`config.mk`:
```
export PLATFORM = asap7
export DESIGN_NAME = pkt_read_sched
export DESIGN_NICKNAME = d
export VERILOG_FILES = /design/src/rtl/pkt_sched_pkg.sv /design/src/rtl/pkt_wait_cnt.sv /design/src/rtl/pkt_read_sched.sv
export SDC_FILE = /design/constraint.sdc
export NUM_CORES = 1
export LEC_CHECK = 0
export BUFFER_PORTS_ARGS = -buffer_cell BUFx4_ASAP7_75t_R
export CAP_MARGIN = 20
export CORE_MARGIN = 2
export CORE_UTILIZATION = 53
export CORNER = TC
export CTS_CLUSTER_SIZE = 8
export DETAILED_ROUTE_END_ITERATION = 16
export PLACE_DENSITY_LB_ADDON = 0.12
export SLEW_MARGIN = 5
export SYNTH_ARGS = -nofsm -noshare
export SYNTH_HDL_FRONTEND = slang
export SYNTH_SLANG_ARGS = --single-unit
```
`constraint.sdc`:
```
# times in ps, capacitances in fF
create_clock -name clk -period 430 [get_ports clk]
set_clock_uncertainty 15 [all_clocks]
set_input_delay 64.5 -clock clk [delete_from_list [all_inputs] [get_ports clk]]
set_output_delay 64.5 -clock clk [all_outputs]
set_load 5 [all_outputs]
```
`src/rtl/pkt_sched_pkg.sv`:
```
// Shared types and constants for the packet read-out scheduler.
package pkt_sched_pkg;

    // Cycles from an SRAM read strobe to the matching registered output word.
    localparam int RD_LAT = 2;

    typedef enum logic [1:0] {
        LEN_216  = 2'b00,
        LEN_432  = 2'b01,
        LEN_864  = 2'b10,
        LEN_1728 = 2'b11
    } len_code_e;

    typedef enum logic [2:0] {
        IDLE = 3'd0,
        DATA = 3'd1,
        PACE = 3'd2,
        GAP  = 3'd3,
        DONE = 3'd4
    } state_e;

    function automatic logic [10:0] len_words(input len_code_e code);
        logic [10:0] n;
        case (code)
            LEN_216:  n = 11'd216;
            LEN_432:  n = 11'd432;
            LEN_864:  n = 11'd864;
            default:  n = 11'd1728;
        endcase
        return n;
    endfunction

endpackage

```
`src/rtl/pkt_wait_cnt.sv`:
```
// Loadable 8-bit down-counter shared by the PACE and GAP waits.
// o_expired is high once the count has reached 1 (or 0).
module pkt_wait_cnt (
    input  logic       i_clk,
    input  logic       i_rstn,
    input  logic       i_en,
    input  logic       i_load,
    input  logic [7:0] i_load_val,
    output logic       o_expired
);

    logic [7:0] r_cnt;

    // Load has priority; otherwise count down and park at zero.
    always_ff @(posedge i_clk) begin
        if (!i_rstn) begin
            r_cnt <= 8'd0;
        end else if (i_en) begin
            if (i_load) begin
                r_cnt <= i_load_val;
            end else if (r_cnt != 8'd0) begin
                r_cnt <= r_cnt - 8'd1;
            end
        end
    end

    assign o_expired = (r_cnt <= 8'd1);

endmodule

```
`src/rtl/pkt_read_sched.sv`:
```
// Packet read-out scheduler: walks the capture SRAM linearly, paces words,
// inserts idle time between packets and presents data two cycles after each read.
// Optional build macro PKT_SELF_TEST_EN adds self_test_mode, which replaces
// SRAM data with a {pkt_cnt, word_idx} pattern.
//
// state | meaning
// IDLE  | waiting for start/again
// DATA  | one SRAM read issued this cycle
// PACE  | inter-word spacing inside a packet
// GAP   | idle time between packets
// DONE  | one-cycle end-of-run pulse
module pkt_read_sched
    import pkt_sched_pkg::*;
#(
    parameter int DW  = 18,
    parameter int AW  = 16,
    parameter int PNW = 16
) (
    input  logic           clk,
    input  logic           rstn,
    input  logic           clk_en,
    input  logic           sw_rstn,
    input  logic           capture_start,
    input  logic           capture_again,
    input  logic [7:0]     cfg_gap,
    input  logic [1:0]     cfg_data_length,
    input  logic [7:0]     cfg_idle_length,
    input  logic [PNW-1:0] cfg_pkt_num,
`ifdef PKT_SELF_TEST_EN
    input  logic           self_test_mode,
`endif
    output logic           mem_rd_en,
    output logic [AW-1:0]  mem_rd_addr,
    input  logic [DW-1:0]  mem_rd_data,
    output logic [DW-1:0]  adc_data,
    output logic           adc_data_valid,
    output logic           busy,
    output logic           done,
    output logic [PNW-1:0] pkt_cnt
);

    state_e             r_state;
    state_e             w_next_state;
    logic [7:0]         r_gap;
    logic [7:0]         r_idle;
    logic [10:0]        r_len;
    logic [PNW-1:0]     r_pkt_num;
    logic [AW-1:0]      r_addr;
    logic [10:0]        r_word_idx;
    logic [PNW-1:0]     r_pkt_cnt;
    logic               r_busy;
    logic [RD_LAT-1:0]  r_vld_sr;
    logic [DW-1:0]      r_adc_data;

    logic               w_rst_n;
    logic               w_accept;
    logic               w_last_word;
    logic [PNW-1:0]     w_pkt_inc;
    logic               w_rd_en;
    logic               w_load;
    logic [7:0]         w_load_val;
    logic               w_expired;
    logic [DW-1:0]      w_src_data;

    assign w_rst_n     = rstn & sw_rstn;
    assign w_last_word = (r_word_idx == (r_len - 11'd1));
    assign w_pkt_inc   = r_pkt_cnt + {{(PNW-1){1'b0}}, 1'b1};
    // Read strobe is gated by clk_en so a frozen block never advances the SRAM
    // output; the in-flight word stays on mem_rd_data until the block resumes.
    assign w_rd_en     = (r_state == DATA) && clk_en;

    pkt_wait_cnt u_wait_cnt (
        .i_clk      (clk),
        .i_rstn     (w_rst_n),
        .i_en       (clk_en),
        .i_load     (w_load),
        .i_load_val (w_load_val),
        .o_expired  (w_expired)
    );

    // Next-state decode and wait-counter loading.
    always_comb begin
        w_next_state = r_state;
        w_accept     = 1'b0;
        w_load       = 1'b0;
        w_load_val   = 8'd0;
        case (r_state)
            IDLE: begin
                if (capture_start || capture_again) begin
                    w_accept     = 1'b1;
                    w_next_state = (cfg_pkt_num == '0) ? DONE : DATA;
                end
            end
            DATA: begin
                if (w_last_word) begin
                    if (w_pkt_inc == r_pkt_num) begin
                        w_next_state = DONE;
                    end else if (r_idle != 8'd0) begin
                        w_next_state = GAP;
                        w_load       = 1'b1;
                        w_load_val   = r_idle;
                    end else begin
                        w_next_state = DATA;
                    end
                end else if (r_gap != 8'd0) begin
                    w_next_state = PACE;
                    w_load       = 1'b1;
                    w_load_val   = r_gap;
                end else begin
                    w_next_state = DATA;
                end
            end
            PACE, GAP: begin
                if (w_expired) begin
                    w_next_state = DATA;
                end
            end
            DONE:    w_next_state = IDLE;
            default: w_next_state = IDLE;
        endcase
    end

    // State, latched configuration and run counters.
    always_ff @(posedge clk) begin
        if (!w_rst_n) begin
            r_state    <= IDLE;
            r_gap      <= 8'd0;
            r_idle     <= 8'd0;
            r_len      <= 11'd0;
            r_pkt_num  <= '0;
            r_addr     <= '0;
            r_word_idx <= 11'd0;
            r_pkt_cnt  <= '0;
            r_busy     <= 1'b0;
        end else if (clk_en) begin
            r_state <= w_next_state;
            if (w_accept) begin
                r_gap      <= cfg_gap;
                r_idle     <= cfg_idle_length;
                r_len      <= len_words(len_code_e'(cfg_data_length));
                r_pkt_num  <= cfg_pkt_num;
                r_addr     <= '0;
                r_word_idx <= 11'd0;
                r_pkt_cnt  <= '0;
                r_busy     <= 1'b1;
            end
            if (r_state == DATA) begin
                r_addr <= r_addr + {{(AW-1){1'b0}}, 1'b1};
                if (w_last_word) begin
                    r_word_idx <= 11'd0;
                    r_pkt_cnt  <= w_pkt_inc;
                end else begin
                    r_word_idx <= r_word_idx + 11'd1;
                end
            end
            if (r_state == DONE) begin
                r_busy <= 1'b0;
            end
        end
    end

`ifdef PKT_SELF_TEST_EN
    logic [DW-1:0] r_st_word;

    // Pattern word tracks the read it replaces, one stage behind the strobe.
    always_ff @(posedge clk) begin
        if (!w_rst_n) begin
            r_st_word <= '0;
        end else if (clk_en && w_rd_en) begin
            r_st_word <= {r_pkt_cnt[DW-12:0], r_word_idx};
        end
    end

    assign w_src_data = self_test_mode ? r_st_word : mem_rd_data;
`else
    assign w_src_data = mem_rd_data;
`endif

    // Output pipeline: valid follows the read strobe, data held when not valid.
    always_ff @(posedge clk) begin
        if (!w_rst_n) begin
            r_vld_sr   <= '0;
            r_adc_data <= '0;
        end else if (clk_en) begin
            r_vld_sr <= {r_vld_sr[RD_LAT-2:0], w_rd_en};
            if (r_vld_sr[RD_LAT-2]) begin
                r_adc_data <= w_src_data;
            end
        end
    end

    assign mem_rd_en      = w_rd_en;
    assign mem_rd_addr    = r_addr;
    assign adc_data       = r_adc_data;
    assign adc_data_valid = r_vld_sr[RD_LAT-1];
    assign busy           = r_busy;
    assign done           = (r_state == DONE);
    assign pkt_cnt        = r_pkt_cnt;

endmodule

```
==> impl_metrics.csv, run 1 <==
group,metric,value,unit
drt,wire_per_inst,2.27,um
setup_path,cp_data_arrival_time,491,ps
clock_network,htreeDepth,4,
setup_path,critical_path_required,491,ps
finish,n_fill_cell,950,
setup_path,endpoint_kind,"flop",
logic_synthesis,synth_area_per_cell,0.125,um2
logic_synthesis,syn-num-nets,836,
global_route,grt_max_degree,52,
sta,worst_pin_slew,204,ps
floorplanning,die_area,308,um2
placed_design,gp_congestion,0.570,
finish,final_cell_mix,"114 x DFFHQNx1, 112 x BUFx4, 90 x INVx1, 85 x AO21x1, 67 x OA211x2",
finish,ff_latch_area,33.2,um2
finish,area_growth,22.2,%
global_route,grt_pass1_vias,7153,
placed_design,portBuffers,111,
drt,viasPerCell,7.48,
sta,finalCriticalPeriod,430,ps
sta,finalSetupViolCount,1,
finish,num_antenna_cells,0,
drt,drc,0,
finish,finalNetCount,976,
finish,multiInputGateArea,56.4,um2
sta,hold_ws,4.71,ps
clock_network,clock_sinks,114,
sta,maxSlewHeadroom,36.3,%
outcome,status,"finished, violations left",
sta,max_freq,2.33,GHz
sta,setup_ws,-0.0109,ps
floorplanning,core.rowCount,49,
drt,dr.pass1.iters,4,
logic_synthesis,synth.distinct_cells,36,
sta,slew_viol_final,0,
logic_synthesis,seq_area_frac_synth,34.1,%
global_route,grt_pass1_wl,3600,um
drt,drtIter0Drc,162,
floorplanning,core_area,179,um2
sta,tns,-0.0109,ps
global_route,grt_usage,9.01,%
logic_synthesis,netlist_area,97.5,um2
floorplanning,initial_core_util,54.6,%
floorplanning,die_h,17.6,um
placed_design,dpl.hpwl,1750,um
setup_path,regToRegSetupSlack,-0.01,ps
power_and_ir_drop,p_leak,126,nW
clock_network,cts_tree,"built",
clock_network,path_clk_slew,14,ps
clock_network,cts_max_path_buffers,2,
worst_hold_path,hold_class,"in2reg",
logic_synthesis,ys_ff_latch,114,
setup_path,crit_path_start_kind,"flop",
finish,final_core_util,66.7,%
drt,wirelength_m2,922,um
clock_network,clock_latency,84,ps
power_and_ir_drop,vdd_drop_max,2.53,mV
setup_path,critPathKind,"reg2reg",
logic_synthesis,yosysWarnings,1,
job,cap_violations,0,
floorplanning,io_pins,112,
global_route,grt_overflow,0,
finish,final_common_cell,"DFFHQNx1",
setup_path,crit_path_max_fanout,8,
drt,routed_wl,2330,um
outcome,violations,"setup timing",
sta,rsz0062_at_grt,"yes",
clock_network,cts-root-buf,"BUFx4",
floorplanning,dieWidth,17.6,um
logic_synthesis,netlist_instances,778,
drt,route.m3.wl,1120,um
drt,vias,7698,
sta,hold_violations,0,
drt,m4_wirelength,222,um
drt,antenna_left,0,
finish,final_layout_size_suffix_gt1_share,42.2,%
sta,period_share,100,%
clock_network,cts-buffers-inserted,17,
power_and_ir_drop,power_density,7600,nW/um2
==> power by group <==
group	switching, mW	total [mW]	internal [mW]
registers	0.00878	0.337	0.328
clock network	0.145	0.408	0.263
logic	0.0735	0.161	0.0876
==> sequential cells by signal, summed over array words and instances, names as in the netlist <==
signal and cells:
adc_data 18, mem_rd_addr 16, pkt_cnt 16, r_pkt_num 16, r_word_idx 11, r_gap 8, r_idle 8, u_wait_cnt.r_cnt 8
r_len 7, r_state 3, r_vld_sr 2, busy 1
==> final timing paths <==
kind                    from                  end  depth (start not counted)
setup / recovery  pkt_cnt[1]  u_wait_cnt.r_cnt[5]                         10
hold / removal    cfg_gap[5]             r_gap[5]                          2
setup reg to reg  pkt_cnt[1]  u_wait_cnt.r_cnt[5]                         10
hold reg to reg         busy                 busy                          2
==> worst max-delay path, stage by stage, from the launching register on <==
cell      delay (ps)
DFFHQNx1          53
OR4x2             62
BUFx3             27
OR4x1             42
XNOR2x2           32
AO211x2           24
OR5x1             50
BUFx6f            24
AND3x1            19
OR3x1             29
AO33x2            42
==> metal layers <==
metal	part of all wire, %	up-vias	global-route usage [%]
M6	0	0	0
M4	9.5	69	2.82
M3	48	463	18.2
M2	40	4143	20.2
M5	2.7	0	2.37
M7	0	-	0
M1	-	3023	-
==> through the flow <==
stage | setup WS, ps | total power [mW] | cells | area (um2)
5_1_grt | -6.16 | 0.925 | 1029 | 119
3_5_place_dp | 1.07 | 0.504 | 990 | 113
4_1_cts | 0.0281 | 0.904 | 1023 | 119
6_report | -0.0109 | 0.906 | 1029 | 119
2_1_floorplan | -10.1 | 0.477 | 778 | 97.6
3_3_place_gp | 8.97 | 0.503 | 990 | 113
==> cells in the mapped netlist, drive strengths merged <==
cell type	number	area [um2]
XOR2	19	3.05
DFFHQN	114	33.2
NAND2	50	4.37
AO31	4	0.933
INV	90	3.94
AO32	1	0.117
OAI21	15	1.75
OAI22	1	0.146
OR4	16	1.65
OR5	10	1.17
AO33	3	0.437
NOR3	5	0.802
AO21	85	7.44
OA211	67	7.81
AND4	18	1.84
AOI21	16	1.87
OR2	16	1.40
BUF	50	3.89
AND3	29	2.54
AOI211	4	0.700
AND2	25	2.19
AO211	5	1.17
AOI221	1	0.204
NAND3	3	0.481
NOR2	29	2.54
AND5	8	0.933
OA21	26	2.65
AO22	6	0.787
OA31	3	0.656
XNOR2	21	3.38
OR3	37	3.24
AO221	1	0.146
==> timing repair <==
item | 4_1_cts | 5_1_grt
setup buffers | 1 | 5
hold endpoints to repair | 0 | 1
resized for setup | 0 | 3
setup endpoints to repair | 3 | 3
cloned | 0 | 0
hold buffers | 0 | 1
pin swaps | 1 | 6
==> layout make-up <==
class,count,share of cell area [%]
Multi-Input combinational cell,524,47.3
Inverter,90,3.30
Clock inverter,8,0.563
Sequential cell,114,27.9
Clock buffer,24,4.39
Tap cell,98,2.40
Timing Repair Buffer,171,14.1
==> cells by family (layout without fill, tap and decap cells) <==
kind of cell              count (synthesis)  in the layout  share of synthesized area (%)
AOI/OAI and AO/OA                       238            238                           27.5
xor gates and xnor gates                 40             40                           6.60
buffers and inverters                   140            293                           8.03
DFF                                     114            114                           34.1
and+or+nand+nor                         246            246                           23.7
No activity file was read; power rests on OpenSTA's default activity.
==> run 2: changes to the inputs <==
--- a/config.mk
+++ b/config.mk
@@ -8,7 +8,7 @@
 export BUFFER_PORTS_ARGS = -buffer_cell BUFx4_ASAP7_75t_R
 export CAP_MARGIN = 20
 export CORE_MARGIN = 2
-export CORE_UTILIZATION = 53
+export CORE_UTILIZATION = 58
 export CORNER = TC
 export CTS_CLUSTER_SIZE = 8
 export DETAILED_ROUTE_END_ITERATION = 16
==> constraint.sdc (replaced) <==
# times in ps, capacitances in fF
create_clock -name clk -period 420 [get_ports clk]
set_clock_uncertainty 15 [all_clocks]
set_input_delay 63 -clock clk [delete_from_list [all_inputs] [get_ports clk]]
set_output_delay 63 -clock clk [all_outputs]
set_load 5 [all_outputs]
==> run 2 against run 1 <==
The flow still finishes with violations (setup timing). Highest routed layer unchanged. Setup slack got worse by 7.1 ps. Core utilization grew 8.2 points. First-iteration DRC count fell by 15%. Via count grew 4.5%. Non-clock buffer count up 38. Die area is 6.7% lower.
==> impl_metrics.csv, run 2 (synthesis results as in run 1) <==
group,metric,value,unit
outcome,status,"finished, violations left",
outcome,violations,"setup timing",
global_route,grt_overflow,0,
setup_path,endpoint_kind,"flop",
job,cap_violations,0,
drt,wire_per_inst,2.21,um
global_route,grt_usage,9.75,%
global_route,grt_max_degree,46,
clock_network,cts-buffers-inserted,17,
placed_design,pre_cts_slack,-11.1,ps
sta,period_share,102,%
finish,largest_reg_flops,18,
sta,finalCriticalPeriod,427,ps
sta,hold_ws,5.07,ps
finish,final_layout_size_suffix_gt1_share,44.5,%
power_and_ir_drop,power_density,7950,nW/um2
clock_network,htreeDepth,4,
drt,dr.pass1.iters,3,
setup_path,critical_path_required,482,ps
floorplanning,dieWidth,17.0,um
setup_path,regToRegSetupSlack,-7,ps
clock_network,clock_sinks,114,
floorplanning,initial_core_util,59.5,%
setup_path,crit_path_start_kind,"flop",
floorplanning,io_pins,112,
drt,drtIter0Drc,137,
clock_network,cts_tree,"built",
clock_network,cts-root-buf,"BUFx4",
placed_design,portBuffers,111,
finish,area_growth,25.8,%
clock_network,clock_latency,84,ps
drt,antenna_left,0,
global_route,grt_pass1_wl,3650,um
setup_path,crit_path_max_fanout,8,
setup_path,critPathKind,"reg2reg",
worst_hold_path,whs_path_depth,2,
floorplanning,core.rowCount,47,
sta,finalSetupViolCount,8,
finish,final_cell_mix,"114 x DFFHQNx1, 112 x BUFx4, 90 x INVx1, 85 x AO21x1, 67 x OA211x2",
worst_hold_path,hold_class,"in2reg",
sta,setup_ws,-7.07,ps
clock_network,path_clk_slew,15,ps
floorplanning,core_area,164,um2
placed_design,dpl.hpwl,1740,um
drt,viasPerCell,7.57,
setup_path,cp_data_arrival_time,489,ps
sta,max_freq,2.34,GHz
sta,hold_violations,0,
sta,worst_pin_slew,234,ps
finish,final_common_cell,"DFFHQNx1",
floorplanning,die_h,17.0,um
drt,vias,8047,
drt,routed_wl,2350,um
setup_path,r2r_cells,10,
sta,rsz0062_at_grt,"yes",
power_and_ir_drop,p_leak,131,nW
global_route,grt_pass1_vias,7204,
finish,n_fill_cell,800,
power_and_ir_drop,vdd_drop_max,2.93,mV
floorplanning,die_area,288,um2
finish,num_antenna_cells,0,
sta,maxSlewHeadroom,26.8,%
placed_design,gp_congestion,0.570,
finish,finalNetCount,1014,
drt,drc,0,
sta,slew_viol_final,0,
clock_network,cts_max_path_buffers,2,
==> run 2: cell count changes in the layout (fill, tap and decap cells not counted) <==
cell    previous run  this run
BUFx3             55        53
BUFx2              1        37
BUFx4f             3         2
INVx3              5         3
BUFx6f             4         8
BUFx24             3         4
BUFx10            17        19
==> run 2: per-stage QoR <==
| step | instances | instance area [um2] | util [%] | TNS [ps] | total power [mW] |
|---|---|---|---|---|---|
| floorplan | 778 | 97.6 | - | -72.2 | 0.488 |
| global placement | 989 | 113 | 68.9 | -6.42 | 0.518 |
| detailed placement | 989 | 113 | 68.9 | -31.4 | 0.521 |
| CTS | 1026 | 120 | 73.2 | -14.7 | 0.969 |
| global route | 1063 | 123 | 74.9 | -91.3 | 0.995 |
| finish | 1063 | 123 | 74.9 | -41.4 | 0.975 |
==> run 2: cell type report <==
type	instances	area (um2)	area share [%]
Clock inverter	6	0.525	0.428
Timing Repair Buffer	209	19.9	16.2
Sequential cell	114	33.2	27.1
Tap cell	94	2.74	2.24
Multi-Input combinational cell	524	56.4	46.0
Clock buffer	26	5.92	4.83
Inverter	90	3.94	3.21
==> run 2: power by group <==
part | switching (mW) | internal [mW]
Sequential | 0.00914 | 0.336
Clock | 0.149 | 0.304
Combinational | 0.0795 | 0.0972
==> run 2: worst paths after layout <==
check | start | endpoint
setup / recovery | pkt_cnt[1] | u_wait_cnt.r_cnt[5]
hold / removal | mem_rd_data[16] | adc_data[16]
setup reg to reg | pkt_cnt[1] | u_wait_cnt.r_cnt[5]
hold reg to reg | busy | busy
==> run 2: what timing repair did <==
action,CTS,global route
hold endpoints to repair,0,36
resized for setup,4,0
setup endpoints to repair,8,8
hold buffers,0,36
setup buffers,5,1
pin swaps,7,2
==> run 2: worst max-delay path, stage by stage, from the launching register on <==
cell and delay (ps):
DFFHQNx1 54, OR4x2 63, BUFx3 28, OR4x1 38
XNOR2x2 32, AO211x2 24, OR5x1 50, BUFx6f 24
AND3x1 18, OR3x1 28, AO33x2 41
==> run 2: per-layer routing <==
metal	part of all wire [%]	routed length (um)	global-route usage (%)	vias up
M4	11	261	2.89	56
M6	0	0	0	0
M3	49	1150	19.5	522
M1	-	-	-	3099
M2	38	882	22.4	4370
M5	2.3	55	2.46	0
M7	0	0	0	-
==> run 3: changes to the inputs <==
--- a/config.mk
+++ b/config.mk
@@ -6,13 +6,13 @@
 export NUM_CORES = 1
 export LEC_CHECK = 0
 export BUFFER_PORTS_ARGS = -buffer_cell BUFx4_ASAP7_75t_R
-export CAP_MARGIN = 20
 export CORE_MARGIN = 2
 export CORE_UTILIZATION = 58
 export CORNER = TC
 export CTS_CLUSTER_SIZE = 8
 export DETAILED_ROUTE_END_ITERATION = 16
-export PLACE_DENSITY_LB_ADDON = 0.12
+export HOLD_SLACK_MARGIN = 10.0
+export PLACE_DENSITY = 0.84
 export SLEW_MARGIN = 5
 export SYNTH_ARGS = -nofsm -noshare
 export SYNTH_HDL_FRONTEND = slang
==> run 3 against run 2 <==
Cell count is 2.0% higher. Critical endpoint is now u_wait_cnt.r_cnt[4]. Cell area is 0.87% higher. Global-route usage is 0.48 points higher. Routed wire length is 4.3% higher. Largest cell class unchanged. Die area stayed put. Worst hold slack better by 12 ps. Sequential power hardly changed. Sequential cell count stayed put. Via count is 1.1% higher. The run still ends with setup timing unresolved. Non-clock buffer count is 22 higher. Sequential share of layout area is 0.23 points lower.
==> impl_metrics.csv, run 3 (synthesis results as in run 1) <==
group,metric,value,unit
floorplanning,core.rowCount,47,
global_route,grt_pass1_vias,7679,
power_and_ir_drop,p_sw,227,uW
global_route,grt_usage,10.2,%
floorplanning,die_h,17.0,um
sta,period_share,104,%
worst_hold_path,whs_path_depth,3,
global_route,grt_overflow,0,
drt,routed_wl,2450,um
floorplanning,die_area,288,um2
drt,viasPerCell,7.50,
floorplanning,io_pins,112,
sta,maxSlewHeadroom,57.9,%
sta,setup_ws,-15.3,ps
setup_path,regToRegSetupSlack,-15,ps
floorplanning,initial_core_util,59.5,%
sta,rsz0062_at_grt,"yes",
global_route,busiest_layer,"M2",
global_route,grt_pass1_wl,3840,um
finish,largest_reg_flops,18,
worst_hold_path,whs_endpoint,"r_pkt_num[2]",
clock_network,cts-root-buf,"BUFx4",
setup_path,r2r-start,"pkt_cnt[2]",
power_and_ir_drop,vdd_drop_max,3.23,mV
global_route,grt_util_m2,22.4,%
outcome,status,"finished, violations left",
outcome,violations,"setup timing",
drt,vias,8133,
power_and_ir_drop,seqPwrFrac,36.5,%
setup_path,crit_path_max_fanout,6,
finish,final_layout_size_suffix_gt1_share,45.9,%
sta,hold_violations,0,
drt,dr.pass1.iters,4,
sta,worst_pin_slew,135,ps
global_route,m4_usage,3.14,%
placed_design,dpl_cell_area,113,um2
placed_design,gp_congestion,0.570,
finish,num_antenna_cells,0,
clock_network,htreeDepth,4,
finish,finalNetCount,1037,
setup_path,endpoint_kind,"flop",
power_and_ir_drop,power_frac_clock,44.5,%
placed_design,dpl.hpwl,1740,um
sta,finalSetupViolCount,8,
sta,tns,-80.7,ps
power_and_ir_drop,pwr-share-comb,18.9,%
setup_path,r2r-end,"u_wait_cnt.r_cnt[4]",
clock_network,cts-buffers-inserted,17,
sta,max_freq,2.30,GHz
clock_network,clock_sinks,114,
setup_path,critPathKind,"reg2reg",
clock_network,path_clk_slew,14,ps
placed_design,portBuffers,111,
power_and_ir_drop,power_density,7640,nW/um2
clock_network,clock_latency,89,ps
floorplanning,core_area,164,um2
setup_path,r2r_cells,9,
drt,drc,0,
finish,postLayoutCellArea,124,um2
drt,drtIter0Drc,230,
drt,wire_per_inst,2.26,um
clock_network,cts_max_path_buffers,2,
worst_hold_path,min-delay-start,"cfg_pkt_num[2]",
drt,antenna_left,0,
sta,slew_viol_final,0,
clock_network,cts_tree,"built",
setup_path,crit_path_start_kind,"flop",
sta,finalCriticalPeriod,435,ps
worst_hold_path,hold_class,"in2reg",
setup_path,critical_path_required,480,ps
power_and_ir_drop,power.internal,718,uW
finish,area_growth,26.9,%
job,cap_violations,0,
placed_design,pre_cts_slack,-14.2,ps
setup_path,cp-startpoint,"pkt_cnt[2]",
finish,final_cell_mix,"114 x DFFHQNx1, 112 x BUFx4, 89 x INVx1, 84 x AO21x1, 67 x OA211x2",
power_and_ir_drop,power_switching_share,24.0,%
global_route,grt_max_degree,43,
floorplanning,dieWidth,17.0,um
finish,final_common_cell,"DFFHQNx1",
setup_path,cp_data_arrival_time,495,ps
global_route,grt_use_m3,21.4,%
power_and_ir_drop,p_leak,132,nW
==> run 3: changes by cell type in the layout (fill, tap and decap cells not counted), sizes merged <==
cell,previous run,this run
INV,96,94
BUF,235,257
OR4,16,17
==> run 3: what timing repair did <==
action                     CTS  global route
hold buffers                52             0
gates resized for setup      2             2
gates cloned                 1             0
hold endpoints to repair    52             0
setup buffers                3             6
setup endpoints to repair    9            15
pin swaps                    8            13
==> run 3: critical path: stages (launching register included) <==
cell	delay [ps]
DFFHQNx1	61
OR4x2	61
OR5x1	53
XNOR2x2	32
AO211x2	23
OR5x1	62
BUFx3	32
AO31x2	22
AO211x2	23
OA211x2	31
==> run 3: per-layer routing <==
metal  up-vias  wire length (um)  part of all wire, %
M2        4372               885                   36
M5           0                62                  2.5
M6           0                 0                    0
M4          65               267                   11
M3         551              1230                   50
M7           -                 0                    0
M1        3145                 -                    -
==> run 3: how the worst max path moves through the flow <==
| stage | slack (ps) | cells after the start | endpoint |
|---|---|---|---|
| after floorplan | -20 | 11 | u_wait_cnt.r_cnt[5] |
| after global placement | -5 | 9 | u_wait_cnt.r_cnt[6] |
| after detailed placement | -14 | 9 | u_wait_cnt.r_cnt[6] |
| after CTS | -9 | 9 | u_wait_cnt.r_cnt[6] |
| after global routing | -18 | 9 | u_wait_cnt.r_cnt[4] |
| final | -15 | 9 | u_wait_cnt.r_cnt[4] |
==> run 3: power groups by stage <==
stage	Clock (mW)	Combinational, mW	Sequential (mW)
4_1_cts	0.422	0.175	0.345
2_1_floorplan	0	0.134	0.354
3_3_place_gp	0	0.160	0.354
5_1_grt	0.434	0.186	0.345
3_5_place_dp	0	0.163	0.355
6_report	0.421	0.179	0.345
==> run 3: final cells by class <==
class / count / area [um2]
clock buffers: 26 / 5.64
multi-input cells: 525 / 56.5
fillers: 727 / 40.1
repair buffers: 231 / 21.3
inverters: 90 / 3.95
well taps: 94 / 2.74
clock inverters: 4 / 0.292
flip-flops and latches: 114 / 33.2
==> run 3: metrics by stage <==
| stage | util [%] | std cells | power, mW | hold slack, ps |
|---|---|---|---|---|
| final | 75.5 | 1084 | 0.945 | 16.8 |
| after global routing | 75.5 | 1084 | 0.964 | 14.1 |
| after CTS | 75.2 | 1078 | 0.942 | 18.8 |
| after detailed placement | 69.0 | 992 | 0.517 | 52.9 |
| after global placement | 69.0 | 992 | 0.514 | 51.0 |
| after floorplan | - | 778 | 0.488 | 49.3 |
